**config.mk**
```make
export PLATFORM = ihp-sg13g2
export DESIGN_NAME = traffic_light_ctrl
export DESIGN_NICKNAME = d
export VERILOG_FILES = /design/src/rtl/traffic_pkg.sv /design/src/rtl/interval_timer.sv /design/src/rtl/traffic_light_ctrl.sv
export SDC_FILE = /design/constraint.sdc
export NUM_CORES = 1
export LEC_CHECK = 0
export ABC_AREA = 1
export BUFFER_PORTS_ARGS = -buffer_cell sg13g2_buf_2
export CORE_AREA = 18 18 81 84
export CTS_CLUSTER_DIAMETER = 200
export DETAILED_ROUTE_END_ITERATION = 8
export DIE_AREA = 0 0 99 102
export GPL_ROUTABILITY_DRIVEN = 0
export PLACE_DENSITY = 0.51
export SYNTH_ARGS = -nofsm -noshare
export SYNTH_HDL_FRONTEND = slang
export SYNTH_SLANG_ARGS = --single-unit
```
**constraint.sdc**
```tcl
create_clock -name clk1 -period 0.8 [get_ports clk1]
set_input_delay 0 -clock clk1 [delete_from_list [all_inputs] [get_ports clk1]]
set_output_delay 0 -clock clk1 [all_outputs]
set_load 0.01 [all_outputs]
```
**src/rtl/traffic_pkg.sv**
```systemverilog
// Shared types and light encodings for the highway/farm-road
// intersection controller.
package traffic_pkg;

   typedef enum logic [1:0] {
      HG = 2'd0,
      HY = 2'd1,
      FG = 2'd2,
      FY = 2'd3
   } state_t;

   localparam logic [1:0] LIGHT_G = 2'b10;
   localparam logic [1:0] LIGHT_Y = 2'b01;
   localparam logic [1:0] LIGHT_R = 2'b00;

endpackage

```
**src/rtl/interval_timer.sv**
```systemverilog
// Interval timer: restarts on request, saturates at TL-1 and
// flags short (TS) and long (TL) elapsed intervals.
module interval_timer #(
   parameter int TS = 5,
   parameter int TL = 15
) (
   input  logic clk1,
   input  logic rst_n,
   input  logic restart,
   output logic ts,
   output logic tl
);

   localparam int W = $clog2(TL);
   localparam logic [W-1:0] TS_M = W'(TS - 1);
   localparam logic [W-1:0] TL_M = W'(TL - 1);

   logic [W-1:0] cnt;

   always_ff @(posedge clk1 or negedge rst_n) begin
      if (!rst_n) begin
         cnt <= '0;
      end else if (restart) begin
         cnt <= '0;
      end else if (cnt != TL_M) begin
         cnt <= cnt + 1'b1;
      end
   end

   assign ts = (cnt >= TS_M);
   assign tl = (cnt >= TL_M);

endmodule

```
**src/rtl/traffic_light_ctrl.sv**
```systemverilog
// Moore controller for a highway/farm-road crossing with a
// farm car sensor and a pedestrian walk request.
module traffic_light_ctrl
   import traffic_pkg::*;
#(
   parameter int TS = 5,
   parameter int TL = 15
) (
   input  logic       clk1,
   input  logic       rst_n,
   input  logic       car,
   input  logic       ped_req,
   output logic [1:0] hl,
   output logic [1:0] fl,
   output logic       walk,
   output logic [1:0] state
);

   state_t cur;
   state_t nxt;

   logic car_m, car_s;
   logic ped_m, ped_s, ped_q;
   logic ped_pending, walk_active;
   logic ts, tl, restart;
   logic ped_rise, fg_entry, fg_exit;

   always_ff @(posedge clk1 or negedge rst_n) begin
      if (!rst_n) begin
         car_m <= 1'b0;
         car_s <= 1'b0;
         ped_m <= 1'b0;
         ped_s <= 1'b0;
         ped_q <= 1'b0;
      end else begin
         car_m <= car;
         car_s <= car_m;
         ped_m <= ped_req;
         ped_s <= ped_m;
         ped_q <= ped_s;
      end
   end

   assign ped_rise = ped_s & ~ped_q;
   assign restart  = (nxt != cur);
   assign fg_entry = (cur == HY) && (nxt == FG);
   assign fg_exit  = (cur == FG) && (nxt != FG);

   // A request edge coinciding with FG entry is served now.
   always_ff @(posedge clk1 or negedge rst_n) begin
      if (!rst_n) begin
         ped_pending <= 1'b0;
         walk_active <= 1'b0;
      end else if (fg_entry) begin
         walk_active <= ped_pending | ped_rise;
         ped_pending <= 1'b0;
      end else begin
         if (ped_rise) ped_pending <= 1'b1;
         if (fg_exit)  walk_active <= 1'b0;
      end
   end

   interval_timer #(
      .TS(TS),
      .TL(TL)
   ) u_timer (
      .clk1   (clk1),
      .rst_n  (rst_n),
      .restart(restart),
      .ts     (ts),
      .tl     (tl)
   );

   always_ff @(posedge clk1 or negedge rst_n) begin
      if (!rst_n) cur <= HG;
      else        cur <= nxt;
   end

   always_comb begin
      nxt = cur;
      unique case (cur)
         HG: if (tl && (car_s || ped_pending)) nxt = HY;
         HY: if (ts) nxt = FG;
         FG: begin
            if (walk_active) begin
               if (tl) nxt = FY;
            end else if (tl || !car_s) begin
               nxt = FY;
            end
         end
         FY: if (ts) nxt = HG;
         default: nxt = HG;
      endcase
   end

   always_comb begin
      hl = LIGHT_R;
      fl = LIGHT_R;
      unique case (cur)
         HG: hl = LIGHT_G;
         HY: hl = LIGHT_Y;
         FG: fl = LIGHT_G;
         FY: fl = LIGHT_Y;
         default: hl = LIGHT_G;
      endcase
   end

   assign walk  = (cur == FG) && walk_active;
   assign state = cur;

endmodule

```
==> results of run 1 <==
==> worst max-delay path by stage <==
stage                    from             end  slack (ns)  cells after the start
2_1_floorplan        state[1]  u_timer.cnt[0]        0.12                      6
3_3_place_gp         state[0]  u_timer.cnt[0]        0.05                      6
6_report       u_timer.cnt[1]  u_timer.cnt[3]        0.06                      7
3_5_place_dp         state[0]  u_timer.cnt[0]        0.05                      6
4_1_cts              state[0]  u_timer.cnt[0]        0.02                      6
5_1_grt        u_timer.cnt[2]  u_timer.cnt[1]      -0.008                      7
==> what timing repair did <==
item | in CTS | in global routing
endpoints found under the hold margin | 2 | 0
setup buffers | 0 | 0
hold buffers | 2 | 0
resized for setup | 0 | 4
endpoints found under the setup margin | 0 | 4
==> logic make-up (layout without fill, tap and decap cells) <==
family | after synthesis | count (layout)
AND/OR/NAND/NOR | 27 | 27
flip-flops | 13 | 13
buffers and inverters | 9 | 28
AO/OA/AOI/OAI | 5 | 5
XOR/XNOR | 2 | 2
==> worst max-delay path, stage by stage, from the launching register on <==
cell      delay (ns)
dfrbpq_2        0.22
nand2_2         0.06
nor2_2          0.07
nand2_1         0.07
nand2_2         0.04
nor2_2          0.04
nor2b_2         0.08
nor2_1          0.05
==> final cells by class <==
class / instances / area, sq um / share of cell area [%]
multi-input cells: 34 / 325 / 26.9
clock inverters: 1 / 5.44 / 0.450
flip-flops and latches: 13 / 644 / 53.3
repair buffers: 15 / 147 / 12.2
clock buffers: 3 / 27.2 / 2.25
inverters: 9 / 59.9 / 4.95
==> metrics by stage <==
step | area (sq um) | utilization [%] | TNS (ns) | instances | total power, mW
after floorplan | 1020 | - | 0 | 56 | 1.64
after global placement | 1140 | 28.3 | 0 | 69 | 1.88
after detailed placement | 1140 | 28.3 | 0 | 69 | 1.88
after CTS | 1200 | 30.0 | 0 | 75 | 2.09
after global routing | 1210 | 30.1 | -0.0150 | 75 | 2.22
final | 1210 | 30.1 | 0 | 75 | 2.08
==> Yosys cell counts <==
| library cell | number |
|---|---|
| a21oi_1 | 2 |
| nand2_2 | 3 |
| dfrbpq_1 | 13 |
| nor3_1 | 3 |
| nand2b_1 | 1 |
| xnor2_1 | 2 |
| o21ai_1 | 1 |
| nor2b_2 | 1 |
| nor2_1 | 9 |
| nand2_1 | 4 |
| a21oi_2 | 2 |
| nand3_1 | 2 |
| nor2_2 | 3 |
| nand3b_1 | 1 |
| inv_1 | 7 |
| inv_4 | 2 |
==> placed cells by master, fill, tap and decap left out, drive strengths merged <==
master       instances
a21oi                4
nand3                2
inv                 10
nand2b               1
o21ai                1
nand2                7
nor2                12
buf                 16
xnor2                2
nand3b               1
nor2b                1
nor3                 3
dfrbpq              13
dlygate4sd3          2
==> registers in the layout, summed over array words and instances (netlist names) <==
name / cells
u_timer.cnt: 4
car_m: 1
walk_active: 1
state: 2
ped_pending: 1
ped_m: 1
ped_q: 1
ped_s: 1
car_s: 1
==> report_power, final <==
| group | switching [mW] | internal, mW |
|---|---|---|
| clock | 0.128 | 0.0791 |
| combinational | 0.334 | 0.283 |
| sequential | 0.112 | 1.15 |
==> routing by layer <==
metal	wire length (um)	track usage, %
Metal4	9	0
Metal3	758	3.86
Metal5	0	0
Metal2	709	5.08
==> qor.yml, run 1 <==
global_route:
  grt_max_degree: 8
  grt_usage_pct: 2.21
  first_global_vias: 400
  antenna_found_initial: 0
  grt_pass1_wl_um: 2340
  gr-total-overflow: 0
timing:
  hold_ws_ns: 0.0579
  maxSlewHeadroom_pct: 95.9
  slew_violations: 0
  hold_viol_final: 0
  fin_ws_ns: 0.0637
  layout_min_cycle_time_ns: 0.736
  fmax_ghz: 1.36
  finalClockSkew_ns: 0.00743
  fanout_violations: 0
  finalCritPeriodShare_pct: 92.0
  worst_slew_pin_slew_ns: 0.102
  setup_violations: 0
clocking:
  htreeDepth: 1
  cts_sinks: 13
  root_buffer: "buf_2"
  clock_latency_ns: 0.17
  clk_path_buf_depth: 2
  cts_tree: "done"
  numCtsBuffers: 3
  clk_pin_slew_ns: 0.08
die:
  fp.dieW_um: 99
  start_util_pct: 25.5
  die_area_sq_um: 10100
  core_sq_um: 4010
  ios: 11
  row_count: 17
  fp.dieH_um: 102
  taps: 0
yosys:
  ys_seq_area_share_pct: 62.3
  synthXorXnorAreaFrac_pct: 2.84
  yosysWarnings: 1
  synth_area_leaders: "dfrbpq_1, nor2_1, inv_1, nand2_2, nor2_2"
  synth_comb_area_leader: "simple AND/OR/NAND/NOR gates"
  muxShareOfSynthArea_pct: 0
  yosys.area.top_type: "dfrbpq_1"
  avgSynthCellArea_sq_um: 18.2
  synth_compound_area_share_pct: 5.51
  synth.distinct_cells: 16
  yosys.area_share.simple_pct: 23.4
  syn_nets: 60
  synth_area_sq_um: 1020
  syn_inst: 56
  synth_top_area_share_pct: 62.3
  synth_seq_cells: 13
route:
  num_vias: 401
  drt_iter0_drc: 47
  finalWirelength_um: 1480
  wl_per_cell_um: 19.7
  drt-vias-per-instance: 5.35
  drc: 0
  drtAntennaViolNets: 0
  dr.pass1.iters: 2
setup_path:
  r2r_slack_ns: 0.06
  cp-end-kind: "register"
  timing.rr.end: "u_timer.cnt[3]"
  crit_required_ns: 0.87
  critPathArrivalTime_ns: 0.80
  cp-start-kind: "register"
  timing.rr.start: "u_timer.cnt[1]"
  reg2regPathDepth: 7
  path_class: "register to register"
  worstPathMaxFanout: 4
place:
  portBuffers: 10
  hpwl_um: 1150
  dp_slack_ns: 0.0460
final_layout:
  syn2layout_area_growth_pct: 18.3
  nets: 80
  n_fill_cell: 272
  drive_gt1_share_pct: 38.7
  num_antenna_cells: 0
pwr:
  power_density_nw_per_um2: 1720
  p_leak_nw: 181
  peakVddDrop_mv: 5.21
run:
  cap_violations: 0
run_status:
  outcome: "completed"
hold_path:
  hold_class: "input port to async pin"
(Power assumes the default switching activity.)
==> run 2, diff against run 1 <==
--- a/config.mk
+++ b/config.mk
@@ -12,7 +12,7 @@
 export DETAILED_ROUTE_END_ITERATION = 8
 export DIE_AREA = 0 0 99 102
 export GPL_ROUTABILITY_DRIVEN = 0
-export PLACE_DENSITY = 0.51
+export PLACE_DENSITY = 0.5
 export SYNTH_ARGS = -nofsm -noshare
 export SYNTH_HDL_FRONTEND = slang
 export SYNTH_SLANG_ARGS = --single-unit
==> constraint.sdc (replaced) <==
create_clock -name clk1 -period 0.9 [get_ports clk1]
set_input_delay 0 -clock clk1 [delete_from_list [all_inputs] [get_ports clk1]]
set_output_delay 0 -clock clk1 [all_outputs]
set_load 0.01 [all_outputs]
==> run 2 against run 1 <==
Routed wire length is 0.27% higher. Register-to-register slack improved by 0.06 ns. Clock power fell by 9%. Sequential power fell by 12%. Hold slack improved by 0.012 ns. Largest cell class unchanged. Highest routed layer unchanged.
==> qor.yml, run 2 (synthesized netlist as in run 1, its figures left out) <==
die:
  start_util_pct: 25.5  # unchanged
  row_count: 17  # unchanged
  core_sq_um: 4010  # unchanged
  die_area_sq_um: 10100  # unchanged
  taps: 0  # unchanged
  fp.dieH_um: 102  # unchanged
  ios: 11  # unchanged
  fp.dieW_um: 99  # unchanged
place:
  portBuffers: 10  # unchanged
  hpwl_um: 1160  # was 1150 um
setup_path:
  cp-end-kind: "register"  # unchanged
  timing.rr.start: "state[0]"  # was u_timer.cnt[1]
  crit_chain: "inv_4 -> nand2_2 -> a21oi_2 -> nor2_2 -> nor2b_2 -> nor3_1"  # was nand2_2 -> nor2_2 -> nand2_1 -> nand2_2 -> nor2_2 -> nor2b_2 -> nor2_1
  r2r_slack_ns: 0.12  # was 0.06 ns
  crit_family: "simple AND/OR/NAND/NOR gates"  # unchanged
  cp-start-kind: "register"  # unchanged
  crit_buf_inv: 1  # was 0
  critPathArrivalTime_ns: 0.82  # was 0.80 ns
  max_stage_delay_ns: 0.27  # was 0.22 ns
  reg2regPathDepth: 6  # was 7
  slowest_stage: "dfrbpq_1"  # was dfrbpq_2
  path_class: "register to register"  # unchanged
  timing.rr.end: "u_timer.cnt[1]"  # was u_timer.cnt[3]
  crit_required_ns: 0.94  # was 0.87 ns
  worstPathMaxFanout: 5  # was 4
route:
  wl_per_cell_um: 20.3  # was 19.7 um
  drt-vias-per-instance: 5.36  # was 5.35
  drc: 0  # unchanged
  drt_iter0_drc: 23  # was 47
  dr.pass1.iters: 4  # was 2
  num_vias: 391  # was 401
  finalWirelength_um: 1480  # about the same
  drtAntennaViolNets: 0  # unchanged
clocking:
  htreeDepth: 1  # unchanged
  clk_path_buf_depth: 2  # unchanged
  cts_tree: "done"  # unchanged
  clock_latency_ns: 0.17  # about the same
  root_buffer: "buf_2"  # unchanged
  cts_sinks: 13  # unchanged
  clk_pin_slew_ns: 0.08  # about the same
  numCtsBuffers: 3  # unchanged
timing:
  setup_violations: 0  # unchanged
  setup_tns_ns: 0  # unchanged
  fanout_violations: 0  # unchanged
  maxSlewHeadroom_pct: 93.6  # was 95.9%
  finalCritPeriodShare_pct: 86.6  # was 92.0%
  rsz0062_at_grt: "no"
  layout_min_cycle_time_ns: 0.779  # was 0.736 ns
  hold_ws_ns: 0.0698  # was 0.0579 ns
  hold_viol_final: 0  # unchanged
  finalClockSkew_ns: 0.00544  # was 0.00743 ns
  fmax_ghz: 1.28  # was 1.36 GHz
  worst_slew_pin_slew_ns: 0.160  # was 0.102 ns
  slew_violations: 0  # unchanged
run_status:
  outcome: "completed"  # unchanged
pwr:
  power_density_nw_per_um2: 1540  # was 1720 nW/um^2
  p_leak_nw: 180  # was 181 nW
  peakVddDrop_mv: 5.51  # was 5.21 mV
  intPower_mw: 1.31  # was 1.51 mW
  comb_power_share_pct: 28.6  # was 29.7%
  seq_power_share_pct: 61.0  # was 60.4%
  switchingPower_mw: 0.512  # was 0.574 mW
  clkPwrFrac_pct: 10.3  # was 9.9%
  switching_share_pct: 28.1  # was 27.6%
final_layout:
  syn2layout_area_growth_pct: 16.0  # was 18.3%
  largest-register: "u_timer.cnt"  # unchanged
  nets: 78  # was 80
  drive_gt1_share_pct: 32.9  # was 38.7%
  multi_input_area_sq_um: 325  # unchanged
  n_fill_cell: 275  # was 272
  final_cell_mix: "dfrbpq_1, buf_2, nor2_1"  # was buf_2, nor2_1, dfrbpq_1
  seq_area_sq_um: 637  # was 644 sq um
  largest_reg_flops: 4  # unchanged
  num_antenna_cells: 0  # unchanged
run:
  cap_violations: 0  # unchanged
global_route:
  gr-total-overflow: 0  # unchanged
  antenna_found_initial: 0  # unchanged
  grt_max_degree: 9  # was 8
  first_global_vias: 440  # was 400
  grt_pass1_wl_um: 2500  # was 2340 um
  grt_usage_pct: 2.36  # was 2.21%
hold_path:
  hold_class: "input port to async pin"  # unchanged
## run 2: changes by cell type in the layout (fill, tap and decap cells not counted)
| cell | change |
|---|---|
| dfrbpq_1 | +4 |
| dfrbpq_2 | -4 |
| buf_1 | -1 |
| buf_2 | -1 |
## run 2: area by class of cell
class	instances	area share, %
clock buffers	3	2.30
clock inverters	1	0.459
repair buffers	13	11.0
multi-input cells	34	27.4
inverters	9	5.05
flip-flops and latches	13	53.8
## run 2: power by group through the flow
stage	Combinational [mW]	Sequential [mW]	Clock, mW
after floorplan	0.340	1.12	0
after global placement	0.533	1.13	0
after detailed placement	0.524	1.13	0
after CTS	0.534	1.12	0.202
after global routing	0.591	1.13	0.218
final	0.523	1.11	0.188
## run 2: metal layers
| layer | vias to the layer above | routed length, um | track usage [%] |
|---|---|---|---|
| Metal5 | - | 0 | 0 |
| Metal3 | 6 | 702 | 4.20 |
| Metal4 | 0 | 10 | 0 |
| Metal1 | 218 | - | - |
| Metal2 | 167 | 770 | 5.31 |
## run 2: worst max-delay path by stage
| stage | startpoint | endpoint | slack, ns | cells past startpoint |
|---|---|---|---|---|
| 2_1_floorplan | state[1] | u_timer.cnt[0] | 0.22 | 6 |
| 3_3_place_gp | u_timer.cnt[3] | u_timer.cnt[1] | 0.15 | 7 |
| 3_5_place_dp | u_timer.cnt[1] | u_timer.cnt[2] | 0.15 | 5 |
| 4_1_cts | state[0] | u_timer.cnt[1] | 0.1 | 6 |
| 5_1_grt | state[0] | u_timer.cnt[1] | 0.03 | 6 |
| 6_report | state[0] | u_timer.cnt[1] | 0.12 | 6 |
## run 2: timing repair
action,CTS,global route
resized for setup,0,0
setup buffers,0,0
hold buffers,2,0
endpoints found under the hold margin,2,0
## run 2: per-stage QoR
| stage | worst slack, ns | std cells | util (%) | power, mW | instance area (sq um) |
|---|---|---|---|---|---|
| final | 0.121 | 73 | 29.5 | 1.82 | 1180 |
| after global routing | 0.0326 | 73 | 29.5 | 1.94 | 1180 |
| after CTS | 0.0953 | 73 | 29.5 | 1.85 | 1180 |
| after detailed placement | 0.145 | 67 | 27.9 | 1.66 | 1120 |
| after global placement | 0.154 | 67 | 27.9 | 1.66 | 1120 |
| after floorplan | 0.218 | 56 | - | 1.46 | 1020 |
==> run 3, diff against run 2 <==
--- a/config.mk
+++ b/config.mk
@@ -12,7 +12,7 @@
 export DETAILED_ROUTE_END_ITERATION = 8
 export DIE_AREA = 0 0 99 102
 export GPL_ROUTABILITY_DRIVEN = 0
-export PLACE_DENSITY = 0.5
+export PLACE_DENSITY_LB_ADDON = 0.08
 export SYNTH_ARGS = -nofsm -noshare
 export SYNTH_HDL_FRONTEND = slang
 export SYNTH_SLANG_ARGS = --single-unit
==> run 3 against run 2 <==
Final area is 0.77% higher. Core utilization is 0.23 points higher. Global-route usage is 0.052 points higher. Routed wire length is 4.9% higher. Combinational power is 4.2% higher. First-iteration DRC count is 57% lower. Critical endpoint is now u_timer.cnt[0]. Largest power group unchanged.
==> qor.yml, run 3 (synthesized netlist as in run 1, its figures left out) <==
die:
  fp.dieW_um: 99  # unchanged
  start_util_pct: 25.5  # unchanged
  die_area_sq_um: 10100  # unchanged
  taps: 0  # unchanged
  core_sq_um: 4010  # unchanged
  fp.dieH_um: 102  # unchanged
  row_count: 17  # unchanged
  ios: 11  # unchanged
clocking:
  cts_setup_buffers: 0  # unchanged
  clk_pin_slew_ns: 0.07  # was 0.08 ns
  numCtsBuffers: 3  # unchanged
  root_buffer: "buf_2"  # unchanged
  cts_sinks: 13  # unchanged
  clock_latency_ns: 0.17  # about the same
  htreeDepth: 1  # unchanged
  clk_path_buf_depth: 2  # unchanged
  cts_tree: "done"  # unchanged
place:
  dp_cells: 68  # was 67
  hpwl_um: 1210  # was 1160 um
  portBuffers: 10  # unchanged
  place_area_sq_um: 1130  # was 1120 sq um
pwr:
  comb_power_share_pct: 29.7  # was 28.6%
  seq_power_share_pct: 60.3  # was 61.0%
  switching_share_pct: 28.1  # about the same
  p_leak_nw: 179  # was 180 nW
  power_density_nw_per_um2: 1540  # about the same
  clkPwrFrac_pct: 10.0  # was 10.3%
  intPower_mw: 1.32  # was 1.31 mW
  switchingPower_mw: 0.515  # was 0.512 mW
  peakVddDrop_mv: 6.54  # was 5.51 mV
setup_path:
  worstPathMaxFanout: 5  # unchanged
  crit_required_ns: 0.94  # about the same
  critPathArrivalTime_ns: 0.81  # was 0.82 ns
  r2r_slack_ns: 0.13  # was 0.12 ns
  cp-end-kind: "register"  # unchanged
  cp-start-kind: "register"  # unchanged
  path_class: "register to register"  # unchanged
final_layout:
  final_cell_mix: "buf_2, dfrbpq_1, nor2_1"  # was dfrbpq_1, buf_2, nor2_1
  largest_reg_flops: 4  # unchanged
  drive_gt1_share_pct: 33.8  # was 32.9%
  mostFrequentLayoutCell: "buf_2"
  final_util_pct: 29.8  # was 29.5%
  instances_no_fill: 74  # was 73
  fin_area_sq_um: 1190  # was 1180 sq um
  num_antenna_cells: 0  # unchanged
  largest-register: "u_timer.cnt"  # unchanged
  syn2layout_area_growth_pct: 16.9  # was 16.0%
  nets: 79  # was 78
hold_path:
  hold_class: "input port to async pin"  # unchanged
global_route:
  gr-total-overflow: 0  # unchanged
  antenna_found_initial: 0  # unchanged
  grt_pass1_wl_um: 2550  # was 2500 um
  grt_usage_pct: 2.41  # was 2.36%
  grt_max_degree: 9  # unchanged
  first_global_vias: 438  # was 440
timing:
  finalCritPeriodShare_pct: 85.7  # was 86.6%
  setup_tns_ns: 0  # unchanged
  setup_violations: 0  # unchanged
  rsz0062_at_grt: "no"  # unchanged
  slew_violations: 0  # unchanged
  maxSlewHeadroom_pct: 95.1  # was 93.6%
  fanout_violations: 0  # unchanged
  hold_ws_ns: 0.0460  # was 0.0698 ns
  hold_viol_final: 0  # unchanged
  worst_slew_pin_slew_ns: 0.122  # was 0.160 ns
  fmax_ghz: 1.30  # was 1.28 GHz
  layout_min_cycle_time_ns: 0.771  # was 0.779 ns
  finalClockSkew_ns: 0.000179  # was 0.00544 ns
route:
  dr.pass1.iters: 3  # was 4
  drc: 0  # unchanged
  finalWirelength_um: 1550  # was 1480 um
  drt-vias-per-instance: 5.07  # was 5.36
  drtAntennaViolNets: 0  # unchanged
  num_vias: 375  # was 391
  drt_iter0_drc: 10  # was 23
  wl_per_cell_um: 21.0  # was 20.3 um
run_status:
  outcome: "completed"  # unchanged
run:
  cap_violations: 0  # unchanged
==> run 3: layout make-up <==
class                           instances  area (sq um)
Timing Repair Buffer                   14           140
Multi-Input combinational cell         34           325
Sequential cell                        13           637
Clock inverter                          1          5.44
Inverter                                9          59.9
Clock buffer                            3          27.2
Fill cell                             282          2820
==> run 3: worst max-delay path, stage by stage (launching register included) <==
cell      delay [ns]
dfrbpq_1        0.26
inv_4           0.06
nand2_2         0.05
a21oi_2         0.04
nor2_2          0.08
nor2b_2         0.05
nor3_1          0.09
==> run 3: metrics by stage <==
| step | setup WS (ns) | power, mW |
|---|---|---|
| final | 0.129 | 1.83 |
| after global routing | 0.0433 | 1.96 |
| after CTS | 0.100 | 1.86 |
| after detailed placement | 0.131 | 1.68 |
| after global placement | 0.124 | 1.69 |
| after floorplan | 0.218 | 1.46 |
==> run 3: worst paths after layout <==
kind,start,endpoint,cells past startpoint
max,state[0],u_timer.cnt[0],6
min,rst_n,ped_m,1
max reg2reg,state[0],u_timer.cnt[0],6
min reg2reg,car_m,car_s,0
max in group asynchronous,rst_n,state[0],2
min in group clk1,car_m,car_s,0
==> run 3: power groups by stage <==
stage	Clock (mW)	Combinational, mW	Sequential (mW)
global placement	0	0.558	1.13
finish	0.184	0.545	1.11
detailed placement	0	0.550	1.13
floorplan	0	0.340	1.12
CTS	0.196	0.558	1.11
global route	0.214	0.623	1.12
==> run 3: what timing repair did <==
action | in CTS | in global routing
hold endpoints to repair | 2 | 0
setup endpoints to repair | 0 | 0
hold buffers | 2 | 0
gates resized for setup | 0 | 0
==> run 3: routing by layer <==
layer / routed length (um) / share of wire, % / vias to the layer above / GRT usage, %
Metal5: 0 / 0 / - / 0
Metal4: 0 / 0 / 0 / 0
Metal3: 774 / 50 / 0 / 4.65
Metal2: 779 / 50 / 156 / 4.98
Metal1: - / - / 219 / -
